<file path="src/rtl/vx_tcu_tfr_pipe_ctrl.sv">
// vx_tcu_tfr_pipe_ctrl: valid/stall sequencer for a DEPTH-stage TFR tensor-core pipe.
// Ports:
//   clk, reset (async, active-low), flush (sync kill of all in-flight stages)
//   valid_in/lane_mask_in/ready_in     : upstream handshake and item lane mask
//   valid_out/lane_mask_out/ready_out  : downstream handshake from the last stage
//   stage_en, stage_lane_mask          : per-stage datapath register enable and lane mask
//   stage_valid, count, busy           : occupancy status
module vx_tcu_tfr_pipe_ctrl #(
    parameter int DEPTH     = 3,
    parameter int NUM_LANES = 4,
    parameter int CNTW      = $clog2(DEPTH + 1)
) (
    input  logic                           clk,
    input  logic                           reset,
    input  logic                           flush,
    input  logic                           valid_in,
    input  logic [NUM_LANES-1:0]           lane_mask_in,
    output logic                           ready_in,
    output logic                           valid_out,
    output logic [NUM_LANES-1:0]           lane_mask_out,
    input  logic                           ready_out,
    output logic [DEPTH-1:0]               stage_en,
    output logic [DEPTH*NUM_LANES-1:0]     stage_lane_mask,
    output logic [DEPTH-1:0]               stage_valid,
    output logic [CNTW-1:0]                count,
    output logic                           busy
);
    logic [DEPTH-1:0]                 v;
    logic [DEPTH-1:0]                 v_next;
    logic [DEPTH-1:0]                 adv;
    logic [DEPTH-1:0]                 pv;
    logic [DEPTH-1:0][NUM_LANES-1:0]  m;
    logic [DEPTH-1:0][NUM_LANES-1:0]  pm;

    for (genvar g = 0; g < DEPTH; g++) begin : g_stage
        // A stage can advance when it or any stage after it is empty, or the sink drains;
        // written flat instead of as a ripple chain so the vector has no self-dependency.
        assign adv[g] = ready_out | ~(&v[DEPTH-1:g]);
        if (g == 0) begin : g_head
            assign pv[g] = valid_in & ~flush;
            assign pm[g] = lane_mask_in;
        end else begin : g_body
            assign pv[g] = v[g-1];
            assign pm[g] = m[g-1];
        end
    end

    assign stage_en        = adv & pv & {DEPTH{~flush}};
    assign v_next          = flush ? '0 : (adv & pv) | (~adv & v);
    assign stage_lane_mask = pm;
    assign stage_valid     = v;
    assign ready_in        = adv[0] & ~flush;
    assign valid_out       = v[DEPTH-1] & ~flush;
    assign lane_mask_out   = valid_out ? m[DEPTH-1] : '0;
    assign busy            = count != '0;

    always_ff @(posedge clk or negedge reset) begin
        if (!reset) begin
            v     <= '0;
            m     <= '0;
            count <= '0;
        end else begin
            v     <= v_next;
            count <= CNTW'($countones(v_next));
            for (int i = 0; i < DEPTH; i++)
                if (stage_en[i]) m[i] <= pm[i];
        end
    end
endmodule
</file>
<file path="config.mk">
export PLATFORM = asap7
export DESIGN_NAME = vx_tcu_tfr_pipe_ctrl
export DESIGN_NICKNAME = d
export VERILOG_FILES = /design/src/rtl/vx_tcu_tfr_pipe_ctrl.sv
export SDC_FILE = /design/constraint.sdc
export NUM_CORES = 1
export LEC_CHECK = 0
export BUFFER_PORTS_ARGS = -buffer_cell BUFx4_ASAP7_75t_R
export CAP_MARGIN = 20
export CORE_MARGIN = 1.5
export CORE_UTILIZATION = 55
export CORNER = WC
export DETAILED_ROUTE_END_ITERATION = 10
export PLACE_DENSITY = 0.86
export SLEW_MARGIN = 20
export SYNTH_ARGS = -nofsm -noshare
export SYNTH_HDL_FRONTEND = slang
export SYNTH_SLANG_ARGS = --single-unit
export TNS_END_PERCENT = 50
</file>
<file path="constraint.sdc">
# times in ps, capacitances in fF
create_clock -name clk -period 500 [get_ports clk]
set_input_delay 125 -clock clk [delete_from_list [all_inputs] [get_ports clk]]
set_output_delay 125 -clock clk [all_outputs]
set_load 5 [all_outputs]
</file>
==> results of run 1 <==
-- worst min path at each step --
stage                                      to  cells past startpoint
after floorplan            stage_lane_mask[4]                      1
after global placement     stage_lane_mask[4]                      1
after detailed placement   stage_lane_mask[7]                      1
after CTS                                m[9]                      1
after global routing      stage_lane_mask[10]                      1
final                                   m[11]                      1
-- sequential cells by signal, summed over array words and instances, names as in the netlist --
register and count:
count 2, m 4, stage_valid 3, stage_lane_mask 8
-- layout make-up --
type / instances / area, um2
sequential: 17 / 6.44
multi-input combinational: 52 / 5.48
fill: 132 / 5.25
timing repair buffer: 42 / 4.10
tap: 36 / 1.05
inverter: 21 / 0.919
tie: 17 / 0.744
clock buffer: 4 / 0.423
-- routing by layer --
| layer | track usage (%) | wire (um) |
|---|---|---|
| M2 | 9.79 | 87 |
| M3 | 10.3 | 123 |
| M4 | 3.53 | 41 |
| M5 | 2.27 | 12 |
| M6 | 0 | 0 |
| M7 | 0 | 0 |
-- logic make-up (layout without fill, tap and decap cells) --
logic type,Yosys count,after routing,synth area share [%]
flops,17,17,45.6
buf+inv,37,67,15.3
simple gates,31,31,22.8
compound gates,20,20,14.9
other cells,1,17,0.310
xor+xnor,1,1,1.14
-- through the flow --
stage          instance area, um2  utilization (%)  setup WS [ps]  std cells  total power, mW
6_report                     19.2             78.5           13.6        189           0.0879
5_1_grt                      19.2             78.5          0.718        189           0.0911
4_1_cts                      19.1             78.4           7.86        189           0.0885
3_5_place_dp                 18.6             76.4           12.4        184           0.0681
3_3_place_gp                 18.6             76.4           16.2        184           0.0676
2_1_floorplan                14.8                -           70.1        123           0.0600
-- Yosys cell counts, drive strengths merged (3+ instances only) --
master | number | area share [%]
INV | 21 | 6.5
DFFASRHQN | 17 | 46
BUF | 16 | 8.8
AOI21 | 7 | 5.8
NOR2 | 7 | 4.3
AO21 | 6 | 3.9
OA21 | 6 | 4.3
AND3 | 5 | 3.1
AND4 | 5 | 4.0
NAND2 | 4 | 2.5
OR3 | 3 | 1.9
-- cells in the final DEF (no fill, tap or decap) --
cell type	synthesis	final
NAND3x2	1	1
AO21x2	2	2
AOI21x1	7	7
BUFx10	0	1
OR4x2	1	1
BUFx2	15	9
NOR3x1	2	2
OA21x2	6	6
BUFx3	0	1
OR3x1	3	3
AND3x1	5	5
TIEHIx1	1	17
AND4x2	4	4
INVx1	21	21
OR2x2	2	2
BUFx4	0	35
NAND2x1	4	4
AO21x1	4	4
OA211x2	1	1
AND4x1	1	1
XOR2x2	1	1
NOR2x1	7	7
AND2x2	1	1
DFFASRHQNx1	17	17
-- what timing repair did --
| item | CTS | global route |
|---|---|---|
| pin swaps | 1 | 3 |
| endpoints found under the setup margin | 1 | 2 |
| setup buffers | 1 | 0 |
| hold buffers | 0 | 0 |
| resized for setup | 0 | 1 |
-- power groups by stage --
stage / combinational [mW] / clock (mW) / sequential (mW)
after global routing: 0.0323 / 0.0223 / 0.0365
after detailed placement: 0.0311 / 0 / 0.0370
after CTS: 0.0312 / 0.0211 / 0.0362
after global placement: 0.0307 / 0 / 0.0369
after floorplan: 0.0232 / 0 / 0.0368
final: 0.0309 / 0.0209 / 0.0361
-- worst max-delay path: stages (launching register included) --
cell and delay, ps:
DFFASRHQNx1 109, OR4x2 91, NAND3x2 32, INVx1 16
BUFx4 48
==> results.tsv, run 1 <==
stage	metric	value	unit
run_status	status	complete, no violations	
logic_synthesis	synth_cell_types	22	
timing	slew_viol_final	0	
power	combPwrFrac	35.1	%
route	vias	993	
floorplanning	dieHeight	8.07	um
clock_tree	cts_tree	done	
setup_path	crit_required	375	ps
floorplanning	start_util	57.9	%
timing	hold_slack	59.9	ps
floorplanning	ioPinCount	36	
cells_and_area	antenna-diode-count	0	
timing	clock_skew	6.06	ps
route	first_pass_iters	3	
cells_and_area	area_growth	35.6	%
timing	max_freq	2060	MHz
floorplanning	die_area	65.1	um2
clock_tree	clockRootBuffer	BUFx2	
setup_path	timing_worst_setup_path_type	flop to output port	
cells_and_area	nets	163	
setup_path	worstSetupEndpoint	stage_en[0]	
place	hpwl	228	um
setup_path	worst-path-max-fanout	4	
clock_tree	clk_pin_slew	46	ps
timing	rsz0062_at_grt	false	
clock_tree	worstSkewPairLatency	65	ps
global_route	grt_pass1_vias	940	
power	vdd_drop_max	2250	uV
clock_tree	cts_sinks	17	
global_route	grt_max_degree	18	
floorplanning	die_w	8.07	um
route	drc	0	
timing	setup_viol	0	
global_route	grt_pass1_wl	444	um
setup_path	ff2ff_path_depth	4	
global_route	gr-total-overflow	0	
cells_and_area	layout-drive-gt1-share	42.5	%
logic_synthesis	syn_inst	107	
logic_synthesis	ys_seq_area_share	45.6	%
route	drt-wirelength-per-cell	1.40	um
timing	final_hold_viol_count	0	
route	drt-total-wl	265	um
power	switching_share	33.8	%
logic_synthesis	async_flop_share	100	%
clock_tree	clockBufferDepth	2	
setup_path	crit_path_end_kind	output port	
setup_path	rrSetupSlack	165	ps
logic_synthesis	ys_ff_latch	17	
clock_tree	numCtsBuffers	3	
power	p_seq_share	41.1	%
floorplanning	core	24.4	um2
place	portBuffers	35	
logic_synthesis	synth_warnings	1	
logic_synthesis	syn_avg_cell_area	0.132	um2
setup_path	timing.rr.end	stage_lane_mask[6]	
timing	worst_pin_slew	113	ps
timing	tns	0	ps
power	clock_power_share	23.8	%
route	drt-initial-drc-count	16	
route	drtAntennaViolNets	0	
power	powerDensity	4590	nW/um2
timing	slew_headroom	64.6	%
power	power_switching	29.8	uW
setup_path	r2r-start	stage_valid[1]	
power	internal_power	58.0	uW
setup_path	start_kind	flop	
logic_synthesis	synth_flop_cell	DFFASRHQNx1	
min_path	hp-class	input port to asynchronous set/reset pin	
place	routabilityCongestion	0.526	
floorplanning	rows	18	
setup_path	critPathLaunch	stage_valid[1]	
timing	final.min_clock_period	486	ps
setup_path	worstPathArrival	361	ps
global_route	track_usage	5.26	%
timing	post-route-period-util	97.3	%
job	drv_cap	0	
logic_synthesis	netlist_area	14.1	um2
route	viasPerCell	5.25	
power	p_leak	215	nW
clock_tree	htreeDepth	1	
No activity file was read; power rests on OpenSTA's default activity.
==> run 2: changes to the inputs <==
--- a/config.mk
+++ b/config.mk
@@ -11,7 +11,7 @@
 export CORE_UTILIZATION = 55
 export CORNER = WC
 export DETAILED_ROUTE_END_ITERATION = 10
-export PLACE_DENSITY = 0.86
+export PLACE_DENSITY = 0.95
 export SLEW_MARGIN = 20
 export SYNTH_ARGS = -nofsm -noshare
 export SYNTH_HDL_FRONTEND = slang
==> results.tsv, run 2 (synthesis gave the netlist of run 1 again) <==
stage	metric	value	unit	change
setup_path	path_buf_inv	1		-1
setup_path	path_delay_family	simple AND/OR/NAND/NOR gates		
global_route	grt_pass1_wl	479	um	+7.9%
timing	post-route-period-util	96.6	%	-0.72 points
clock_tree	clockRootBuffer	BUFx2		
power	combPwrFrac	35.2	%	about the same
place	postPlaceCellArea	18.6	um2	unchanged
global_route	grt_max_degree	18		unchanged
route	drt-total-wl	286	um	+7.9%
timing	final_hold_viol_count	0		unchanged
timing	slew_headroom	65.8	%	+1.2 points
cells_and_area	fillCellCount	122		-7.6%
timing	max_freq	2070	MHz	+0.75%
setup_path	crit_required	375	ps	about the same
floorplanning	die_area	65.1	um2	unchanged
job	drv_cap	0		unchanged
route	vias	1018		+2.5%
timing	final.min_clock_period	483	ps	-3.61 ps
timing	tns	0	ps	unchanged
floorplanning	ioPinCount	36		unchanged
timing	hold_slack	56.8	ps	-3.15 ps
power	p_seq_share	40.7	%	-0.4 points
place	routabilityCongestion	0.528		+0.46%
place	preCtsSetupSlack	13.2	ps	+0.795 ps
place	portBuffers	35		unchanged
cells_and_area	antenna-diode-count	0		unchanged
floorplanning	core	24.4	um2	unchanged
setup_path	worstPathArrival	358	ps	-4 ps
route	first_pass_iters	2		-1
power	internal_power	58.1	uW	+0.22%
floorplanning	start_util	57.9	%	unchanged
clock_tree	cts_tree	done		
route	drtAntennaViolNets	0		unchanged
global_route	track_usage	5.75	%	+0.49 points
floorplanning	die_w	8.07	um	unchanged
power	vdd_drop_max	2660	uV	+18%
timing	setup_viol	0		unchanged
setup_path	worst-path-max-fanout	4		unchanged
setup_path	start_kind	flop		
timing	slew_viol_final	0		unchanged
clock_tree	htreeDepth	1		unchanged
setup_path	cpPeakStageDelay	114	ps	+5 ps
setup_path	timing_worst_setup_path_type	flop to output port		
power	switching_share	34.4	%	+0.52 points
cells_and_area	fin_area	19.3	um2	+0.91%
run_status	status	complete, no violations		
route	drt-initial-drc-count	19		+3
cells_and_area	final_common_cell	BUFx4		
cells_and_area	largest_register_ffs	8		unchanged
cells_and_area	nets	164		+0.61%
timing	rsz0062_at_grt	false		
clock_tree	numCtsBuffers	3		unchanged
place	dp_cells	184		unchanged
clock_tree	clockBufferDepth	2		unchanged
cells_and_area	multi_input_area	5.57	um2	+1.6%
timing	clock_skew	5.74	ps	-0.319 ps
global_route	grt_pass1_vias	1016		+8.1%
route	viasPerCell	5.36		+2.0%
floorplanning	dieHeight	8.07	um	unchanged
clock_tree	worstSkewPairLatency	67	ps	+2 ps
place	hpwl	244	um	+7.2%
floorplanning	rows	18		unchanged
timing	worst_pin_slew	109	ps	-3.89 ps
power	clock_power_share	24.1	%	+0.3 points
power	powerDensity	4590	nW/um2	+0.10%
power	power_switching	30.5	uW	+2.6%
route	drc	0		unchanged
power	p_leak	218	nW	+1.7%
cells_and_area	most-common-layout-cells	34 x BUFx4, 21 x INVx1, 17 x DFFASRHQNx1, 17 x TIEHIx1, 10 x BUFx2		
min_path	hp-class	input port to asynchronous set/reset pin		
route	drt-wirelength-per-cell	1.51	um	+7.4%
setup_path	crit_chain	OR4x2 -> AND2x2 -> BUFx4		
setup_path	crit_path_end_kind	output port		
cells_and_area	fin_util	79.2	%	+0.72 points
cells_and_area	layout-drive-gt1-share	42.9	%	+0.37 points
global_route	gr-total-overflow	0		unchanged
cells_and_area	fin_cells	190		+0.53%
setup_path	critPathSlowestCell	DFFASRHQNx1		
timing	layout_setup_ws	17.2	ps	+3.61 ps
clock_tree	clk_pin_slew	46	ps	about the same
cells_and_area	ff_latch_area	6.44	um2	unchanged
clock_tree	cts_sinks	17		unchanged
cells_and_area	area_growth	36.8	%	
power	p_total	88.8	uW	+1.0%
[run 2: cell types whose count changed in the layout (fill, tap and decap cells not counted), sizes merged]
cell / change
BUF: +1
[run 2: timing repair]
action                     CTS  global route
gates resized for setup      0             3
setup endpoints to repair    2             2
setup buffers                2             0
pin swaps                    1             3
hold buffers                 0             0
[run 2: final timing paths]
| kind | start | to | slack, ps | cells past startpoint |
|---|---|---|---|---|
| min in group clk | flush | stage_valid[0] | 79 | 2 |
| worst min-delay path | reset | stage_valid[2] | 57 | 1 |
| worst max-delay path | stage_valid[2] | ready_in | 17 | 3 |
| worst max register to register | stage_valid[2] | stage_lane_mask[6] | 165 | 4 |
| worst min register to register | stage_lane_mask[7] | stage_lane_mask[7] | 84 | 1 |
| max in group asynchronous | reset | stage_lane_mask[10] | 415 | 1 |
[run 2: power by group through the flow]
stage	Sequential [mW]	Combinational (mW)	Clock (mW)
floorplan	0.0368	0.0232	0
global placement	0.0370	0.0307	0
detailed placement	0.0371	0.0311	0
CTS	0.0362	0.0313	0.0216
global route	0.0364	0.0326	0.0230
finish	0.0361	0.0313	0.0214
[run 2: area by class of cell]
type / instances / area share (%)
flip-flops and latches: 17 / 33.3
multi-input cells: 52 / 28.8
repair buffers: 43 / 21.6
well taps: 36 / 5.43
inverters: 21 / 4.75
tie cells: 17 / 3.85
clock buffers: 4 / 2.19
[run 2: worst reg2reg max path, delay by kind of cell (launching register included)]
family                 cells  stage delay (ps)
buffers and inverters      1               42
and+or+nand+nor            2              120
AOI/OAI and AO/OA          1               35
DFF                        1              114
[run 2: routing by layer]
| layer | routed length, um | GRT usage [%] | up-vias |
|---|---|---|---|
| M3 | 147 | 12.0 | 75 |
| M7 | 0 | 0 | - |
| M2 | 90 | 10.3 | 528 |
| M6 | 0 | 0 | 0 |
| M1 | - | - | 402 |
| M5 | 11 | 2.39 | 0 |
| M4 | 37 | 3.53 | 13 |
==> run 3: changes to the inputs <==
--- a/config.mk
+++ b/config.mk
@@ -5,13 +5,14 @@
 export SDC_FILE = /design/constraint.sdc
 export NUM_CORES = 1
 export LEC_CHECK = 0
+export ABC_AREA = 1
 export BUFFER_PORTS_ARGS = -buffer_cell BUFx4_ASAP7_75t_R
 export CAP_MARGIN = 20
-export CORE_MARGIN = 1.5
-export CORE_UTILIZATION = 55
+export CORE_ASPECT_RATIO = 1.75
+export CORE_UTILIZATION = 51
 export CORNER = WC
 export DETAILED_ROUTE_END_ITERATION = 10
-export PLACE_DENSITY = 0.95
+export PLACE_DENSITY = 0.92
 export SLEW_MARGIN = 20
 export SYNTH_ARGS = -nofsm -noshare
 export SYNTH_HDL_FRONTEND = slang
==> constraint.sdc (replaced) <==
# times in ps, capacitances in fF
create_clock -name clk -period 480 [get_ports clk]
set_input_delay 120 -clock clk [delete_from_list [all_inputs] [get_ports clk]]
set_output_delay 120 -clock clk [all_outputs]
set_load 5 [all_outputs]
==> results.tsv, run 3 <==
stage	metric	value	unit	change
cells_and_area	antenna-diode-count	0		unchanged
route	wl_m2	73	um	-19%
cells_and_area	largest_register_ffs	8		unchanged
timing	layout_setup_ws	9.56	ps	-7.63 ps
logic_synthesis	ys_ff_latch	17		unchanged
clock_tree	htreeDepth	1		unchanged
clock_tree	numCtsBuffers	3		unchanged
timing	worst_pin_slew	94.1	ps	-15.3 ps
route	drt-initial-drc-count	3		-16
floorplanning	die_area	54.1	um2	-17%
setup_path	r2r-start	stage_valid[1]		
global_route	gr-total-overflow	0		unchanged
min_path	hp-class	input port to asynchronous set/reset pin		
global_route	grt_max_degree	18		unchanged
route	viasPerCell	4.61		-14%
clock_tree	clk_pin_slew	49	ps	+4 ps
cells_and_area	final_common_cell	BUFx4		
floorplanning	dieHeight	9.01	um	+12%
logic_synthesis	synthTopCellsByCount	20 x INVx1, 17 x DFFASRHQNx1, 12 x BUFx2, 10 x AO21x1, 10 x NOR2x1		
global_route	grt_util_m2	9.73	%	-0.53 points
logic_synthesis	synth.top_cells.by_area	DFFASRHQNx1 45%, AO21x1 6.1%, BUFx2 6.1%		
logic_synthesis	syn_inst	110		+2.8%
power	vdd_drop_max	1500	uV	-43%
logic_synthesis	synth_flop_cell	DFFASRHQNx1		
timing	rsz0062_at_grt	false		
clock_tree	clockRootBuffer	BUFx2		
floorplanning	core	26.6	um2	+9.0%
cells_and_area	ff_latch_area	6.44	um2	unchanged
logic_synthesis	synth_warnings	1		unchanged
timing	hold_slack	51.1	ps	-5.67 ps
cells_and_area	layout-drive-gt1-share	41.0	%	-1.8 points
setup_path	worst-path-max-fanout	4		unchanged
global_route	use_m3	12.5	%	+0.58 points
route	drt-wirelength-per-cell	1.13	um	-25%
clock_tree	worstSkewPairLatency	67	ps	about the same
cells_and_area	multi_input_area	5.18	um2	-7.1%
power	p_leak	221	nW	+1.1%
logic_synthesis	synth_cell_types	21		-4.5%
power	powerDensity	4430	nW/um2	-3.6%
global_route	grt_pass1_wl	396	um	-17%
global_route	grt_pass1_vias	999		-1.7%
cells_and_area	area_growth	36.9	%	about the same
cells_and_area	fin_util	73.6	%	-5.6 points
timing	slew_headroom	70.6	%	+4.8 points
route	first_pass_iters	2		unchanged
timing	final_hold_viol_count	0		unchanged
place	preCtsSetupSlack	25.3	ps	+12.1 ps
clock_tree	clockBufferDepth	2		unchanged
clock_tree	cts_tree	done		
logic_synthesis	synthMostInstantiatedCell	INVx1		
logic_synthesis	async_flop_share	100	%	unchanged
route	drtAntennaViolNets	0		unchanged
setup_path	crit_path_end_kind	output port		
run_status	status	complete, no violations		
setup_path	timing_worst_setup_path_type	flop to output port		
floorplanning	rows	25		+7
setup_path	timing.rr.end	m[11]		
floorplanning	start_util	53.8	%	-4.1 points
cells_and_area	nets	166		+1.2%
timing	tns	0	ps	unchanged
clock_tree	cts_hold_buffers	0		unchanged
logic_synthesis	ys_seq_area_share	45.0	%	-0.60 points
logic_synthesis	netlist_area	14.3	um2	+1.3%
timing	clock_skew	6.94	ps	+1.19 ps
cells_and_area	fillCellCount	125		+2.5%
global_route	grt.busiest_layer	M3		
place	routabilityCongestion	0.527		-0.21%
timing	max_freq	2130	MHz	
setup_path	crit_required	360	ps	-15 ps
timing	post-route-period-util	98.0	%	
job	drv_cap	0		unchanged
setup_path	worstSetupEndpoint	stage_en[0]		
setup_path	ff2ff_path_depth	6		+2
timing	setup_viol	0		unchanged
global_route	m4_usage	2.57	%	-0.96 points
setup_path	critPathLaunch	stage_valid[1]		
route	drt-total-wl	232	um	-19%
route	vias	949		-6.8%
setup_path	rrSetupSlack	114	ps	-52 ps
route	wl_m3	122	um	-17%
logic_synthesis	yosys.area.top_type_share	45.0	%	-0.60 points
setup_path	worstPathArrival	350	ps	-7 ps
logic_synthesis	synth_top_area_cell	DFFASRHQNx1		
global_route	track_usage	5.78	%	+0.031 points
cells_and_area	most-common-layout-cells	33 x BUFx4, 20 x INVx1, 17 x DFFASRHQNx1, 17 x TIEHIx1, 10 x AO21x1		
timing	slew_viol_final	0		unchanged
floorplanning	ioPinCount	36		unchanged
place	portBuffers	35		unchanged
setup_path	start_kind	flop		
floorplanning	die_w	6.01	um	-26%
timing	final.min_clock_period	470	ps	
place	hpwl	207	um	-15%
route	wl_m4	23	um	-38%
logic_synthesis	syn_avg_cell_area	0.130	um2	-1.4%
clock_tree	cts_sinks	17		unchanged
route	drc	0		unchanged
[run 3: kinds of logic after synthesis]
kind of cell	synth area share (%)
AO/OA/AOI/OAI	15.0
buffers and inverters	18.9
flip-flops	45.0
other	0.305
AND/OR/NAND/NOR	20.8
[run 3: worst min path at each step]
stage | startpoint | end | slack [ps] | cells past startpoint
after global routing | reset | stage_lane_mask[11] | 49 | 1
after CTS | reset | stage_lane_mask[11] | 50 | 1
final | reset | stage_lane_mask[11] | 51 | 1
after global placement | stage_lane_mask[7] | stage_lane_mask[11] | 106 | 2
after detailed placement | stage_lane_mask[5] | stage_lane_mask[9] | 107 | 2
after floorplan | reset | count[0] | 92 | 0
[run 3: cell type report]
type	instances	area share, %
flip-flops and latches	17	32.9
multi-input cells	50	26.4
repair buffers	42	21.2
well taps	50	7.44
inverters	26	6.70
tie cells	17	3.79
clock buffers	3	1.12
clock inverters	1	0.446
[run 3: metrics by stage]
stage | std cells | power [mW] | area [um2]
floorplan | 126 | 0.0628 | 15.0
global placement | 199 | 0.0701 | 18.9
detailed placement | 199 | 0.0707 | 18.9
CTS | 205 | 0.0872 | 19.4
global route | 206 | 0.0898 | 19.6
finish | 206 | 0.0868 | 19.6
[run 3: layer usage]
layer / up-vias / share of wire [%]
M3: 52 / 53
M1: 386 / -
M2: 492 / 31
M5: 0 / 5.6
M6: 0 / 0
M7: - / 0
M4: 19 / 9.9
[run 3: worst max-delay path, cell delays in order, from the launching register on]
cell         delay (ps)
DFFASRHQNx1         133
INVx8                21
NAND2x2              19
OA21x2               45
NAND2x2              19
INVx1                16
BUFx6f               30
[run 3: power by group]
| group | internal (mW) | switching [mW] |
|---|---|---|
| Clock | 0.00589 | 0.0106 |
| Sequential | 0.0321 | 0.00373 |
| Combinational | 0.0149 | 0.0192 |
[run 3: timing repair]
action / in CTS / in global routing
setup buffers: 2 / 1
endpoints found under the setup margin: 1 / 5
gates resized for setup: 2 / 2
pin swaps: 0 / 2
